===== src/rtl/noc_pkg.sv =====
// Shared definitions for the two-VC router input buffer: default payload width,
// flit layout and the output arbiter state encoding.
package noc_pkg;

  localparam int DATA_W_DEF = 32;
  localparam int NUM_VC     = 2;

  typedef struct packed {
    logic                  head;
    logic                  tail;
    logic [DATA_W_DEF-1:0] data;
  } flit_t;

  typedef enum logic [1:0] {
    ST_IDLE  = 2'd0,
    ST_LOCK0 = 2'd1,
    ST_LOCK1 = 2'd2
  } arb_state_t;

endpackage


===== src/rtl/vc_input_buffer_if.sv =====
// Link-side and switch-side signals of the VC input buffer, bundled for port use.
interface vc_input_buffer_if
  import noc_pkg::*;
#(
  parameter int DATA_W = DATA_W_DEF
);

  // Handshakes: a flit moves when its valid is high and the receiver's ready is
  // high in the same cycle. Link side: in_valid with in_ready[in_vc]; the link
  // tracks space via credit_ret. Switch side: vc_valid with vc_ready; while
  // vc_valid && !vc_ready the buffer holds vc_data/vc_head/vc_tail/vc_sel.
  logic [DATA_W-1:0] in_data;
  logic              in_valid;
  logic              in_vc;
  logic              in_head;
  logic              in_tail;
  logic [1:0]        in_ready;
  logic [1:0]        credit_ret;
  logic [DATA_W-1:0] vc_data;
  logic              vc_valid;
  logic              vc_head;
  logic              vc_tail;
  logic              vc_ready;
  logic              vc_sel;
  logic              err;

  modport master (
    output in_data, in_valid, in_vc, in_head, in_tail, vc_ready,
    input  in_ready, credit_ret, vc_data, vc_valid, vc_head, vc_tail, vc_sel, err
  );

  modport slave (
    input  in_data, in_valid, in_vc, in_head, in_tail, vc_ready,
    output in_ready, credit_ret, vc_data, vc_valid, vc_head, vc_tail, vc_sel, err
  );

endinterface


===== src/rtl/vc_fifo.sv =====
// Single-VC flit FIFO: registered storage, wrapping pointers, no write-to-read
// bypass, and a full FIFO refuses a push even when it pops in the same cycle.
module vc_fifo
  import noc_pkg::*;
#(
  parameter int W     = DATA_W_DEF + 2,
  parameter int DEPTH = 4
) (
  input  logic         clk,
  input  logic         reset,
  input  logic         push,
  input  logic [W-1:0] wdata,
  input  logic         pop,
  output logic [W-1:0] rdata,
  output logic         empty,
  output logic         full
);

  localparam int AW = $clog2(DEPTH);
  localparam logic [AW:0] FULL_CNT = (AW+1)'(DEPTH);

  logic [W-1:0]  mem [DEPTH];
  logic [AW-1:0] rd_ptr;
  logic [AW-1:0] wr_ptr;
  logic [AW:0]   count;
  logic          do_push;
  logic          do_pop;

  assign empty   = (count == '0);
  assign full    = (count == FULL_CNT);
  assign do_push = push && !full;
  assign do_pop  = pop && !empty;
  assign rdata   = mem[rd_ptr];

  always_ff @(posedge clk or posedge reset) begin
    if (reset) begin
      rd_ptr <= '0;
      wr_ptr <= '0;
      count  <= '0;
    end else begin
      if (do_push) wr_ptr <= wr_ptr + 1'b1;
      if (do_pop)  rd_ptr <= rd_ptr + 1'b1;
      case ({do_push, do_pop})
        2'b10:   count <= count + 1'b1;
        2'b01:   count <= count - 1'b1;
        default: count <= count;
      endcase
    end
  end

  // Storage needs no reset: an entry is only read once count says it was written.
  always_ff @(posedge clk) begin
    if (do_push) mem[wr_ptr] <= wdata;
  end

endmodule


===== src/rtl/vc_input_buffer.sv =====
// Two-VC router input buffer: per-VC FIFOs feeding one switch port through a
// packet-locked round-robin arbiter that discards headless fronts while idle.
module vc_input_buffer
  import noc_pkg::*;
#(
  parameter int DATA_W = DATA_W_DEF,
  parameter int DEPTH  = 4
) (
  input  logic               clk,
  input  logic               reset,
  vc_input_buffer_if.slave   bus,
  output arb_state_t         dbg_state
);

  typedef struct packed {
    logic              head;
    logic              tail;
    logic [DATA_W-1:0] data;
  } entry_t;

  localparam int EW = $bits(entry_t);

  arb_state_t    state;
  logic          rr_ptr;
  logic          sel_q;
  logic          err_q;
  logic [1:0]    ready;
  logic [1:0]    push;
  logic [1:0]    pop;
  logic [1:0]    empty;
  logic [1:0]    full;
  logic [1:0]    elig;
  logic [1:0]    drop;
  logic [EW-1:0] rdata0;
  logic [EW-1:0] rdata1;
  entry_t        wr_entry;
  entry_t        front [2];
  logic          locked;
  logic          lock_vc;
  logic          out_valid;
  logic          xfer;
  logic          grant_vc;
  logic          rd_vc;

  assign wr_entry = '{head: bus.in_head, tail: bus.in_tail, data: bus.in_data};

  vc_fifo #(.W(EW), .DEPTH(DEPTH)) u_fifo0 (
    .clk   (clk),
    .reset (reset),
    .push  (push[0]),
    .wdata (wr_entry),
    .pop   (pop[0]),
    .rdata (rdata0),
    .empty (empty[0]),
    .full  (full[0])
  );

  vc_fifo #(.W(EW), .DEPTH(DEPTH)) u_fifo1 (
    .clk   (clk),
    .reset (reset),
    .push  (push[1]),
    .wdata (wr_entry),
    .pop   (pop[1]),
    .rdata (rdata1),
    .empty (empty[1]),
    .full  (full[1])
  );

  assign front[0] = entry_t'(rdata0);
  assign front[1] = entry_t'(rdata1);

  // No space is advertised while reset is held, so nothing can land mid-reset.
  assign ready   = reset ? 2'b00 : ~full;
  assign push[0] = bus.in_valid && !bus.in_vc && ready[0];
  assign push[1] = bus.in_valid &&  bus.in_vc && ready[1];

  assign locked    = (state != ST_IDLE);
  assign lock_vc   = (state == ST_LOCK1);
  assign out_valid = locked && !empty[lock_vc];
  assign xfer      = out_valid && bus.vc_ready;

  assign elig[0] = !empty[0] && front[0].head;
  assign elig[1] = !empty[1] && front[1].head;

  // Headless fronts are only flushed in an idle cycle where nobody can be granted.
  assign drop = (!locked && (elig == 2'b00))
              ? (~empty & {~front[1].head, ~front[0].head})
              : 2'b00;

  assign pop[0] = drop[0] || (xfer && !lock_vc);
  assign pop[1] = drop[1] || (xfer &&  lock_vc);

  assign grant_vc = (elig == 2'b11) ? rr_ptr : elig[1];
  assign rd_vc    = locked ? lock_vc : sel_q;

  always_ff @(posedge clk or posedge reset) begin
    if (reset) begin
      state  <= ST_IDLE;
      rr_ptr <= 1'b0;
      sel_q  <= 1'b0;
      err_q  <= 1'b0;
    end else begin
      case (state)
        ST_IDLE: begin
          if (elig != 2'b00) begin
            state <= grant_vc ? ST_LOCK1 : ST_LOCK0;
            sel_q <= grant_vc;
          end
          if (drop != 2'b00) err_q <= 1'b1;
        end
        ST_LOCK0, ST_LOCK1: begin
          // Only a tail releases the lock; a stray head mid-packet is just data.
          if (xfer && front[lock_vc].tail) begin
            state  <= ST_IDLE;
            rr_ptr <= ~lock_vc;
          end
        end
        default: state <= ST_IDLE;
      endcase
    end
  end

  assign bus.in_ready   = ready;
  assign bus.credit_ret = pop;
  assign bus.vc_valid   = out_valid;
  assign bus.vc_data    = front[rd_vc].data;
  assign bus.vc_head    = front[rd_vc].head;
  assign bus.vc_tail    = front[rd_vc].tail;
  assign bus.vc_sel     = sel_q;
  assign bus.err        = err_q;
  assign dbg_state      = state;

endmodule


===== src/flat_wrapper.sv =====
// flat-port wrapper written by rule: the top's interface ports become plain ports
module vc_input_buffer_flat import noc_pkg::*;
#(
  parameter int DATA_W = DATA_W_DEF,
  parameter int DEPTH  = 4
)
  (clk, reset, dbg_state, bus_in_data, bus_in_valid, bus_in_vc, bus_in_head, bus_in_tail, bus_vc_ready, bus_in_ready, bus_credit_ret, bus_vc_data, bus_vc_valid, bus_vc_head, bus_vc_tail, bus_vc_sel, bus_err);
  vc_input_buffer_if #(.DATA_W(DATA_W)) bus_i ();
  input  logic clk;
  input  logic reset;
  output arb_state_t dbg_state;
  input wire logic [$bits(bus_i.in_data)-1:0] bus_in_data;
  input wire logic [$bits(bus_i.in_valid)-1:0] bus_in_valid;
  input wire logic [$bits(bus_i.in_vc)-1:0] bus_in_vc;
  input wire logic [$bits(bus_i.in_head)-1:0] bus_in_head;
  input wire logic [$bits(bus_i.in_tail)-1:0] bus_in_tail;
  input wire logic [$bits(bus_i.vc_ready)-1:0] bus_vc_ready;
  output wire logic [$bits(bus_i.in_ready)-1:0] bus_in_ready;
  output wire logic [$bits(bus_i.credit_ret)-1:0] bus_credit_ret;
  output wire logic [$bits(bus_i.vc_data)-1:0] bus_vc_data;
  output wire logic [$bits(bus_i.vc_valid)-1:0] bus_vc_valid;
  output wire logic [$bits(bus_i.vc_head)-1:0] bus_vc_head;
  output wire logic [$bits(bus_i.vc_tail)-1:0] bus_vc_tail;
  output wire logic [$bits(bus_i.vc_sel)-1:0] bus_vc_sel;
  output wire logic [$bits(bus_i.err)-1:0] bus_err;
  assign bus_i.in_data = bus_in_data;
  assign bus_i.in_valid = bus_in_valid;
  assign bus_i.in_vc = bus_in_vc;
  assign bus_i.in_head = bus_in_head;
  assign bus_i.in_tail = bus_in_tail;
  assign bus_i.vc_ready = bus_vc_ready;
  assign bus_in_ready = bus_i.in_ready;
  assign bus_credit_ret = bus_i.credit_ret;
  assign bus_vc_data = bus_i.vc_data;
  assign bus_vc_valid = bus_i.vc_valid;
  assign bus_vc_head = bus_i.vc_head;
  assign bus_vc_tail = bus_i.vc_tail;
  assign bus_vc_sel = bus_i.vc_sel;
  assign bus_err = bus_i.err;
  vc_input_buffer #(.DATA_W(DATA_W), .DEPTH(DEPTH)) u_core (.clk(clk), .reset(reset), .bus(bus_i), .dbg_state(dbg_state));
endmodule

===== config.mk =====
export PLATFORM = ihp-sg13g2
export DESIGN_NAME = vc_input_buffer_flat
export DESIGN_NICKNAME = d
export VERILOG_FILES = /design/src/rtl/noc_pkg.sv /design/src/rtl/vc_input_buffer_if.sv /design/src/rtl/vc_fifo.sv /design/src/rtl/vc_input_buffer.sv /design/src/flat_wrapper.sv
export SDC_FILE = /design/constraint.sdc
export NUM_CORES = 1
export LEC_CHECK = 0
export BUFFER_PORTS_ARGS = -buffer_cell sg13g2_buf_2
export CAP_MARGIN = 5
export CORE_MARGIN = 35
export CORE_UTILIZATION = 54
export CTS_CLUSTER_DIAMETER = 100
export DETAILED_ROUTE_END_ITERATION = 6
export GPL_ROUTABILITY_DRIVEN = 0
export PLACE_DENSITY = 0.88
export SYNTH_ARGS = -nofsm -noshare
export SYNTH_HDL_FRONTEND = slang
export SYNTH_SLANG_ARGS = --single-unit
export TNS_END_PERCENT = 50

===== constraint.sdc =====
create_clock -name clk -period 1.5 [get_ports clk]
set_clock_uncertainty 0.1 [all_clocks]
set_input_delay 0.3 -clock clk [delete_from_list [all_inputs] [get_ports clk]]
set_output_delay 0.3 -clock clk [all_outputs]
set_load 0.01 [all_outputs]

==> After elaboration in Yosys (flattened, before gate mapping) <==
Memories as Yosys holds them, arrays and structs flattened.
Cells that the tools add are included.
{ "totals": {"regBits": 19, "latch_bits": 0, "mem_bits_rw": 272, "mem_bits_ro": 0, "memories": 2} }
{ "classes": {"n_addsub": 8, "mul": 0, "div_mod_pow": 0, "magnitude_cmp": 3, "n_eq_ne": 11, "shift": 0, "mux": 22, "bitwise": 8, "n_reduce_logical": 40} }
{ "memory_table": {"columns": ["memory", "depth", "width", "rd", "rd_clocked_by_memory_dff", "write_ports", "line_no", "source"], "rows": [
  ["u_core.u_fifo0.mem", 4, 34, 1, 0, 1, "vc_fifo.sv:22", "logic [W-1:0] mem [DEPTH];"],
  ["u_core.u_fifo1.mem", 4, 34, 1, 0, 1, "vc_fifo.sv:22", null]
]} }
{ "ops": {"columns": ["op", "count"], "rows": [
  ["2-to-1 mux 34 bit", 3],
  ["2-to-1 mux 33 bit", 3],
  ["logical AND 1 bit", 16],
  ["case mux 3 bit (2 select lines)", 2],
  ["2-to-1 mux 2 bit", 5],
  ["nonzero test 2 bit", 5],
  ["adder 2 x 1 -> 2 bit (second input constant)", 4],
  ["== test 2 bit (second input constant)", 4],
  ["logical NOT 1 bit", 8],
  ["2-to-1 mux 1 bit", 8],
  ["AND reduction 2 bit", 4],
  ["adder 3 x 1 -> 3 bit (second input constant)", 2],
  ["== test 2 x 1 -> 1 bit (second input constant)", 3],
  ["== test 3 bit (second input constant)", 2],
  ["logical NOT 3 bit", 2],
  ["subtractor 3 x 1 -> 3 bit (second input constant)", 2],
  ["greater-or-equal comparator 2 bit (second input constant)", 2],
  ["logical NOT 2 bit", 2],
  ["inequality test 2 x 1 -> 1 bit (second input constant)", 2],
  ["inverter 1 -> 2 bit", 2],
  ["inverter 2 bit", 2],
  ["case mux 2 bit (2 select lines)", 1],
  ["inverter 1 bit", 3],
  ["AND 2 bit", 1],
  ["other kinds (3)", 4]
]} }

==> Depth between registers and ports, before layout <==
Gate-level depths: netlist of the first run.
{ "logic_depth": {"depth_word": 11, "mapped_depth": 10, "mapped_depth_nobuf": 6} }

==> Modules after synthesis <==
Synthesis of the first run repeated with hierarchy kept, for this count alone.
{ "hier_totals": {"cells_unflattened": 844, "hier_area_um2": 25236.4} }
{ "by_module_without_submodules": {"columns": ["module", "instances", "cells_each", "area_per_inst_um2", "seq_area_each_um2"], "rows": [
  ["vc_fifo", 2, 382, 11935.1, 7005.4],
  ["vc_input_buffer", 1, 80, 1366.2, 244.9]
]} }

==> Least setup slack after synthesis of the first run <==
Ideal clock, no wire load.
{ "synth_path": {"path_type": "register to output", "from": "register u_core.u_fifo0.rd_ptr[0]", "to": "output port bus_vc_data[10]", "t_arrival_ps": 1079, "required_ps": 1100, "slack_ps": 21, "path_stages_with_launch": 5, "n_path_buf": 2, "cell_sequence": "dfrbpq_1 buf_16 buf_1 mux4_1 mux2_1"} }
{ "synth_between": {"elab_chain_len": 4} }
{ "synth_lines": {"columns": ["item", "line_no", "source"], "rows": [
  ["start, declared", "vc_fifo.sv:23", "logic [AW-1:0] rd_ptr;"],
  ["start signal, assigned", "vc_fifo.sv:42", "if (do_pop) rd_ptr <= rd_ptr + 1'b1;"],
  ["memory read (4 x 34 bit)", null, null],
  ["2-to-1 mux 34 bit (not written as such) (3 in a row)", "vc_input_buffer.sv:126", "assign bus.vc_data = front[rd_vc].data;"],
  ["end, declared", "flat_wrapper.sv:20", "output wire logic [$bits(bus_i.vc_data)-1:0] bus_vc_data;"]
]} }
No other way between the ends. The select of a mux whose other input is x is not followed.

==> Final worst setup path of the first run <==
{ "layout_path": {"from": "register u_core.u_fifo0.rd_ptr[0]", "to": "output port bus_credit_ret[0]"} }
{ "layout_between": {"elab_chain_len": 6} }
{ "layout_lines": {"columns": ["item", "line_no", "source"], "rows": [
  ["memory read (4 x 34 bit) (*)", null, null],
  ["logical AND 1 bit", "vc_input_buffer.sv:82", "assign elig[0] = !empty[0] && front[0].head;"],
  ["logical NOT 2 bit", "vc_input_buffer.sv:86", "assign drop = (!locked && (elig == 2'b00))"],
  ["logical AND 1 bit", "vc_input_buffer.sv:86", null],
  ["2-to-1 mux 2 bit (*)", "vc_input_buffer.sv:87", "? (~empty & {~front[1].head, ~front[0].head})"],
  ["logical OR 1 bit (*)", "vc_input_buffer.sv:90", "assign pop[0] = drop[0] || (xfer && !lock_vc);"],
  ["end, declared", "flat_wrapper.sv:19", "output wire logic [$bits(bus_i.credit_ret)-1:0] bus_credit_ret;"]
]} }
Every way passes the cells marked *; elsewhere a longest branch is shown, timed or not.

==> results.sh, run 1 <==
export IMPL_taps=0
export IMPL_leakage_nw=1130
export IMPL_r2r_start="u_core.dbg_state[1]"
export IMPL_clk_pin_slew_ns=0.03
export IMPL_clock_fmax_mhz=596
export IMPL_startpoint="u_core.u_fifo0.rd_ptr[0]"
export IMPL_drv_fanout=0
export IMPL_syn_area_sq_mm=0.0246
export IMPL_power_w=0.0352
export IMPL_violations="setup timing"
export IMPL_start_util_pct=55.5
export IMPL_port_buffers=81
export IMPL_maxSlewViolCount=0
export IMPL_cts_hold_buf=0
export IMPL_power_per_cell_area_mw_per_mm2=1140
export IMPL_clockRootBuffer="buf_8"
export IMPL_n_antenna_cell=0
export IMPL_relSlewSlack_pct=91.3
export IMPL_place_detailed_hpwl_microns=32000
export IMPL_hold_viol_final=0
export IMPL_postRouteAntennaNets=0
export IMPL_yosysWarningCount=1
export IMPL_synth_seq_cells=291
export IMPL_numCtsBuffers=46
export IMPL_setup_viol=36
export IMPL_crit_path_end_kind="output pin"
export IMPL_hp_class="in2reg"
export IMPL_worst_slew_pin_slew_ns=0.218
export IMPL_row_count=55
export IMPL_r2r_end="u_core.u_fifo1.count[1]"
export IMPL_yosysMostFrequentCell="mux2_1"
export IMPL_ys_seq_area_share_pct=58.0
export IMPL_die_area_sq_mm=0.0803
export IMPL_wirelength_microns=45700
export IMPL_fin_nets=1352
export IMPL_min_path_cells=2
export IMPL_fin_setup_tns_ns=-4.31
export IMPL_postSynthCellCount=872
export IMPL_ios=82
export IMPL_crit_type="reg2out"
export IMPL_drive_above_1_share_pct=19.2
export IMPL_grt_pass1_vias=8739
export IMPL_post_dp_cell_area_sq_mm=0.0279
export IMPL_num_vias=7947
export IMPL_syn2layout_area_growth_pct=25.6
export IMPL_crit_chain="mux2_1 -> nor4_2 -> buf_1 -> o21ai_1 -> a21oi_2 -> buf_8"
export IMPL_status="finished, violations left"
export IMPL_wl_per_cell_microns=34.8
export IMPL_dp_cells=1244
export IMPL_whs_ns=0.147
export IMPL_vias_per_cell=6.04
export IMPL_grt_max_degree=9
export IMPL_final_cell_area_sq_mm=0.0309
export IMPL_numClockSinks=291
export IMPL_ir_worst_vdd_uv=12400
export IMPL_synth_cell_types=35
export IMPL_antenna_found_initial=0
export IMPL_r2r_setup_slack_ns=0.05
export IMPL_synth_ff_type="dfrbpq_1"
export IMPL_finalWorstPathRequiredPeriod_ns=1.68
export IMPL_crit_path_start_kind="register"
export IMPL_rsz0062_at_grt="true"
export IMPL_die_h_microns=283
export IMPL_slowest_stage="dfrbpq_2"
export IMPL_cts_buffer_depth=3
export IMPL_cp_arrival_ns=1.28
export IMPL_cts_tree="built"
export IMPL_yosys_top_cells_count="mux2_1, dfrbpq_1, mux4_1"
export IMPL_clk_insertion_delay_late_ns=0.31
export IMPL_crit_fanout=3
export IMPL_grt_pass1_wl_microns=67600
export IMPL_grt_usage_pct=7.23
export IMPL_yosys_area_top_type_share_pct=58.0
export IMPL_synthTopCellsByArea="dfrbpq_1, mux2_1, mux4_1"
export IMPL_cts_htree_levels=3
export IMPL_period_share_pct=112
export IMPL_hold_path_startpoint="bus_in_data[3]"
export IMPL_reg2reg_depth=9
export IMPL_grt_remaining_overflow=0
export IMPL_drt_drc_violations_left=0
export IMPL_core_region_area_sq_mm=0.0443
export IMPL_syn_area_per_cell_sq_um=28.2
export IMPL_hold_path_endpoint="u_core.u_fifo1.mem[1][3]"
export IMPL_stdcell_count=1315
export IMPL_synth_top_cell_by_area="dfrbpq_1"
export IMPL_first_pass_iters=4
export IMPL_initialDrtViolationCount=348
export IMPL_max_stage_delay_ns=0.20
export IMPL_critPathRequiredTime_ns=1.10
export IMPL_dieWidth_microns=283
export IMPL_fin_ws_ns=-0.179
export IMPL_maxCapViolCount=0
registers in the layout, summed over array words and instances (netlist names):
name and flops:
u_core.u_fifo1.mem 136, u_core.u_fifo0.rd_ptr 2, u_core.bus.err 1, u_core.u_fifo0.wr_ptr 2, u_core.u_fifo0.mem 136, u_core.u_fifo1.wr_ptr 2
u_core.rr_ptr 1, u_core.dbg_state 2, u_core.u_fifo0.count 3, u_core.u_fifo1.count 3, u_core.bus.vc_sel 1, u_core.u_fifo1.rd_ptr 2
cell families after synthesis:
kind of cell	Yosys count	synth area share, %
muxes	376	33.2
DFF	291	58.0
buffers and inverters	103	4.47
and+or+nand+nor	65	2.63
AOI/OAI and AO/OA	24	0.981
xor gates and xnor gates	12	0.709
other	1	0.0295
power breakdown:
part	internal [W]	switching, W	total (W)
Sequential	0.0157	0.00151	0.0172
Combinational	0.00719	0.00413	0.0113
Clock	0.00440	0.00226	0.00666
cell type report:
cell class | count | area (sq um)
Clock buffer | 50 | 2070
Fill cell | 1722 | 13400
Inverter | 6 | 32.7
Multi-Input combinational cell | 477 | 9230
Sequential cell | 291 | 14300
Tie cell | 272 | 1970
Timing Repair Buffer | 219 | 3290
critical path: cells and delay by family (launching register included):
family	cells	cell delay [ns]
simple gates	1	0.15
flops	1	0.20
buf+inv	2	0.22
mux	1	0.19
compound gates	2	0.21
through the flow:
stage	utilization [%]	setup slack, ns
2_1_floorplan	-	0.0208
3_3_place_gp	62.9	-0.0984
3_5_place_dp	62.9	-0.102
4_1_cts	69.0	-0.239
5_1_grt	69.7	-0.290
6_report	69.7	-0.179
timing repair:
item,CTS,global route
setup buffers,11,10
gates resized for setup,54,21
setup endpoints to repair,36,44
endpoints found under the hold margin,0,0
cloned,0,0
pin swaps,3,7
layout by cell type (no fill, tap or decap), drive strengths merged:
cell type and instances:
a21o 1, a21oi 9, a221oi 2, a22oi 2
and2 7, and3 2, and4 2, buf 269
dfrbpq 291, inv 6, mux2 309, mux4 67
nand2 16, nand2b 4, nand3 3, nand3b 3
nor2 7, nor2b 4, nor3 8, nor4 3
o21ai 10, or2 6, tiehi 272, xnor2 9
xor2 3
worst max-delay path by stage:
stage	endpoint	cells after the start	slack, ns
6_report	bus_credit_ret[0]	6	-0.18
4_1_cts	bus_credit_ret[0]	6	-0.24
2_1_floorplan	bus_vc_data[10]	4	0.02
3_5_place_dp	u_core.u_fifo1.mem[0][29]	9	-0.10
5_1_grt	bus_credit_ret[1]	5	-0.29
3_3_place_gp	u_core.u_fifo1.mem[0][21]	9	-0.1
layer usage:
layer   vias to the layer above  track usage (%)  routed length [microns]
Metal5                        -                0                        0
Metal4                        0           0.0735                      692
Metal3                      127             11.4                    19300
Metal2                     3731             18.1                    25700
Metal1                     4089                -                        -
(Power assumes the default switching activity.)
==> inputs of run 2 (changes only) <==
Settings changed: REMOVE_ABC_BUFFERS set to 1, SETUP_SLACK_MARGIN set to 0.1.
==> run 2 against run 1 <==
Against the previous run:
- the run still ends with setup timing unresolved
- largest cell class unchanged
- first-iteration DRC count grew 20%
- cell count grew 1.8%
- highest routed layer unchanged
- critical path depth shrank 1
==> results.sh, run 2 (same netlist as run 1, synthesis figures left out) <==
export IMPL_port_buffers=81
export IMPL_first_pass_iters=4
export IMPL_crit_path_end_kind="output pin"
export IMPL_fin_nets=1376
export IMPL_grt_max_degree=9
export IMPL_cts_tree="built"
export IMPL_grt_pass1_vias=8871
export IMPL_worst_slew_pin_slew_ns=0.247
export IMPL_start_util_pct=55.5
export IMPL_leakage_nw=1120
export IMPL_maxCapViolCount=0
export IMPL_final_core_util_pct=71.0
export IMPL_dieWidth_microns=283
export IMPL_final_cell_area_sq_mm=0.0314
export IMPL_cp_arrival_ns=1.36
export IMPL_crit_path_start_kind="register"
export IMPL_place_detailed_hpwl_microns=32300
export IMPL_taps=0
export IMPL_syn2layout_area_growth_pct=27.9
export IMPL_status="finished, violations left"
export IMPL_crit_fanout=4
export IMPL_numClockSinks=291
export IMPL_postRouteAntennaNets=0
export IMPL_clk_pin_slew_ns=0.03
export IMPL_period_share_pct=118
export IMPL_grt_pass1_wl_microns=69600
export IMPL_row_count=55
export IMPL_die_area_sq_mm=0.0803
export IMPL_core_region_area_sq_mm=0.0443
export IMPL_wl_per_cell_microns=36.5
export IMPL_clockRootBuffer="buf_8"
export IMPL_critPathRequiredTime_ns=1.10
export IMPL_wirelength_microns=48900
export IMPL_initialDrtViolationCount=418
export IMPL_ir_worst_vdd_uv=8760
export IMPL_ios=82
export IMPL_reg_top3="u_core.u_fifo0.mem x136, u_core.u_fifo1.mem x136"
export IMPL_power_per_cell_area_mw_per_mm2=1140
export IMPL_cp_top_family="simple AND/OR/NAND/NOR gates"
export IMPL_final_common_cell="mux2_1"
export IMPL_clock_fmax_mhz=567
export IMPL_vias_per_cell=6.14
export IMPL_drv_fanout=0
export IMPL_critical_path_buf_inv_count=1
export IMPL_drive_above_1_share_pct=21.2
export IMPL_finalWorstPathRequiredPeriod_ns=1.76
export IMPL_slowest_stage="dfrbpq_2"
export IMPL_hold_viol_final=0
export IMPL_fin_ws_ns=-0.263
export IMPL_hp_class="in2reg"
export IMPL_final_cell_mix="mux2_1, dfrbpq_1, tiehi, buf_2, buf_8"
export IMPL_relSlewSlack_pct=90.1
export IMPL_n_antenna_cell=0
export IMPL_antenna_found_initial=0
export IMPL_max_stage_delay_ns=0.22
export IMPL_cts_buffer_depth=3
export IMPL_whs_ns=0.137
export IMPL_rsz0062_at_grt="true"
export IMPL_power_w=0.0360
export IMPL_post_dp_cell_area_sq_mm=0.0279
export IMPL_violations="setup timing"
export IMPL_maxSlewViolCount=0
export IMPL_clk_insertion_delay_late_ns=0.31
export IMPL_drt_drc_violations_left=0
export IMPL_numCtsBuffers=46
export IMPL_die_h_microns=283
export IMPL_crit_type="reg2out"
export IMPL_cts_htree_levels=3
export IMPL_grt_remaining_overflow=0
export IMPL_num_vias=8227
export IMPL_grt_usage_pct=7.47
export IMPL_setup_viol=43
export IMPL_crit_chain="mux2_1 -> nor4_2 -> nor3_2 -> o21ai_1 -> buf_2"
[run 2: changes by cell type in the layout (fill, tap and decap cells not counted), moves of 2 or more]
cell / before / now
buf_8: 54 / 68
nor3_2: 3 / 5
buf_16: 57 / 61
nand2_2: 1 / 4
nor3_1: 5 / 3
nand2_1: 15 / 12
buf_1: 38 / 42
dfrbpq_2: 8 / 10
dfrbpq_1: 283 / 281
buf_4: 25 / 22
buf_2: 95 / 100
[run 2: final timing paths]
path,from,endpoint,slack [ns],depth (start not counted)
min in group asynchronous,reset,u_core.u_fifo0.count[1],0.41,3
max in group asynchronous,reset,u_core.u_fifo1.rd_ptr[0],0.66,4
worst max register to register,u_core.u_fifo0.rd_ptr[0],u_core.u_fifo0.count[2],-0.15,10
worst min register to register,u_core.bus.err,u_core.bus.err,0.20,2
worst max-delay path,u_core.u_fifo0.rd_ptr[0],bus_credit_ret[1],-0.26,5
worst min-delay path,bus_in_data[9],u_core.u_fifo1.mem[3][9],0.14,2
[run 2: timing repair]
action / 4_1_cts / 5_1_grt
hold endpoints to repair: 0 / 0
setup buffers: 28 / 18
resized for setup: 78 / 40
gates cloned: 0 / 0
endpoints found under the setup margin: 107 / 290
hold buffers: 0 / 0
pin swaps: 8 / 13
[run 2: cell type report]
cell class / count / area [sq um]
Timing Repair Buffer: 243 / 3830
Sequential cell: 291 / 14300
Inverter: 6 / 34.5
Multi-Input combinational cell: 477 / 9260
Clock buffer: 50 / 2070
Tie cell: 272 / 1970
Fill cell: 1642 / 12900
[run 2: worst reg2reg max path, stage by stage (launching register included)]
cell	delay, ns
dfrbpq_2	0.22
mux2_1	0.19
nor4_2	0.20
o21ai_1	0.16
buf_1	0.10
buf_1	0.07
buf_1	0.06
buf_2	0.07
and3_2	0.10
and4_1	0.10
nor4_2	0.13
[run 2: power by group]
part / internal, W / switching, W
clock network: 0.00440 / 0.00230
registers: 0.0157 / 0.00157
logic: 0.00759 / 0.00437
[run 2: metal layers]
metal	global-route usage, %	up-vias	wire length (microns)	share of wire (%)
Metal4	0	0	1030	2.1
Metal2	18.8	3946	27000	55
Metal1	-	4145	-	-
Metal5	0	-	0	0
Metal3	11.8	136	20800	43
[run 2: stage by stage]
step / setup WS (ns) / setup TNS, ns / cells
2_1_floorplan: -1.39 / -280.12 / 1046
3_3_place_gp: -0.0852 / -6.85 / 1243
3_5_place_dp: -0.0976 / -10.27 / 1243
4_1_cts: -0.208 / -5.58 / 1321
5_1_grt: -0.355 / -9.79 / 1339
6_report: -0.263 / -6.14 / 1339
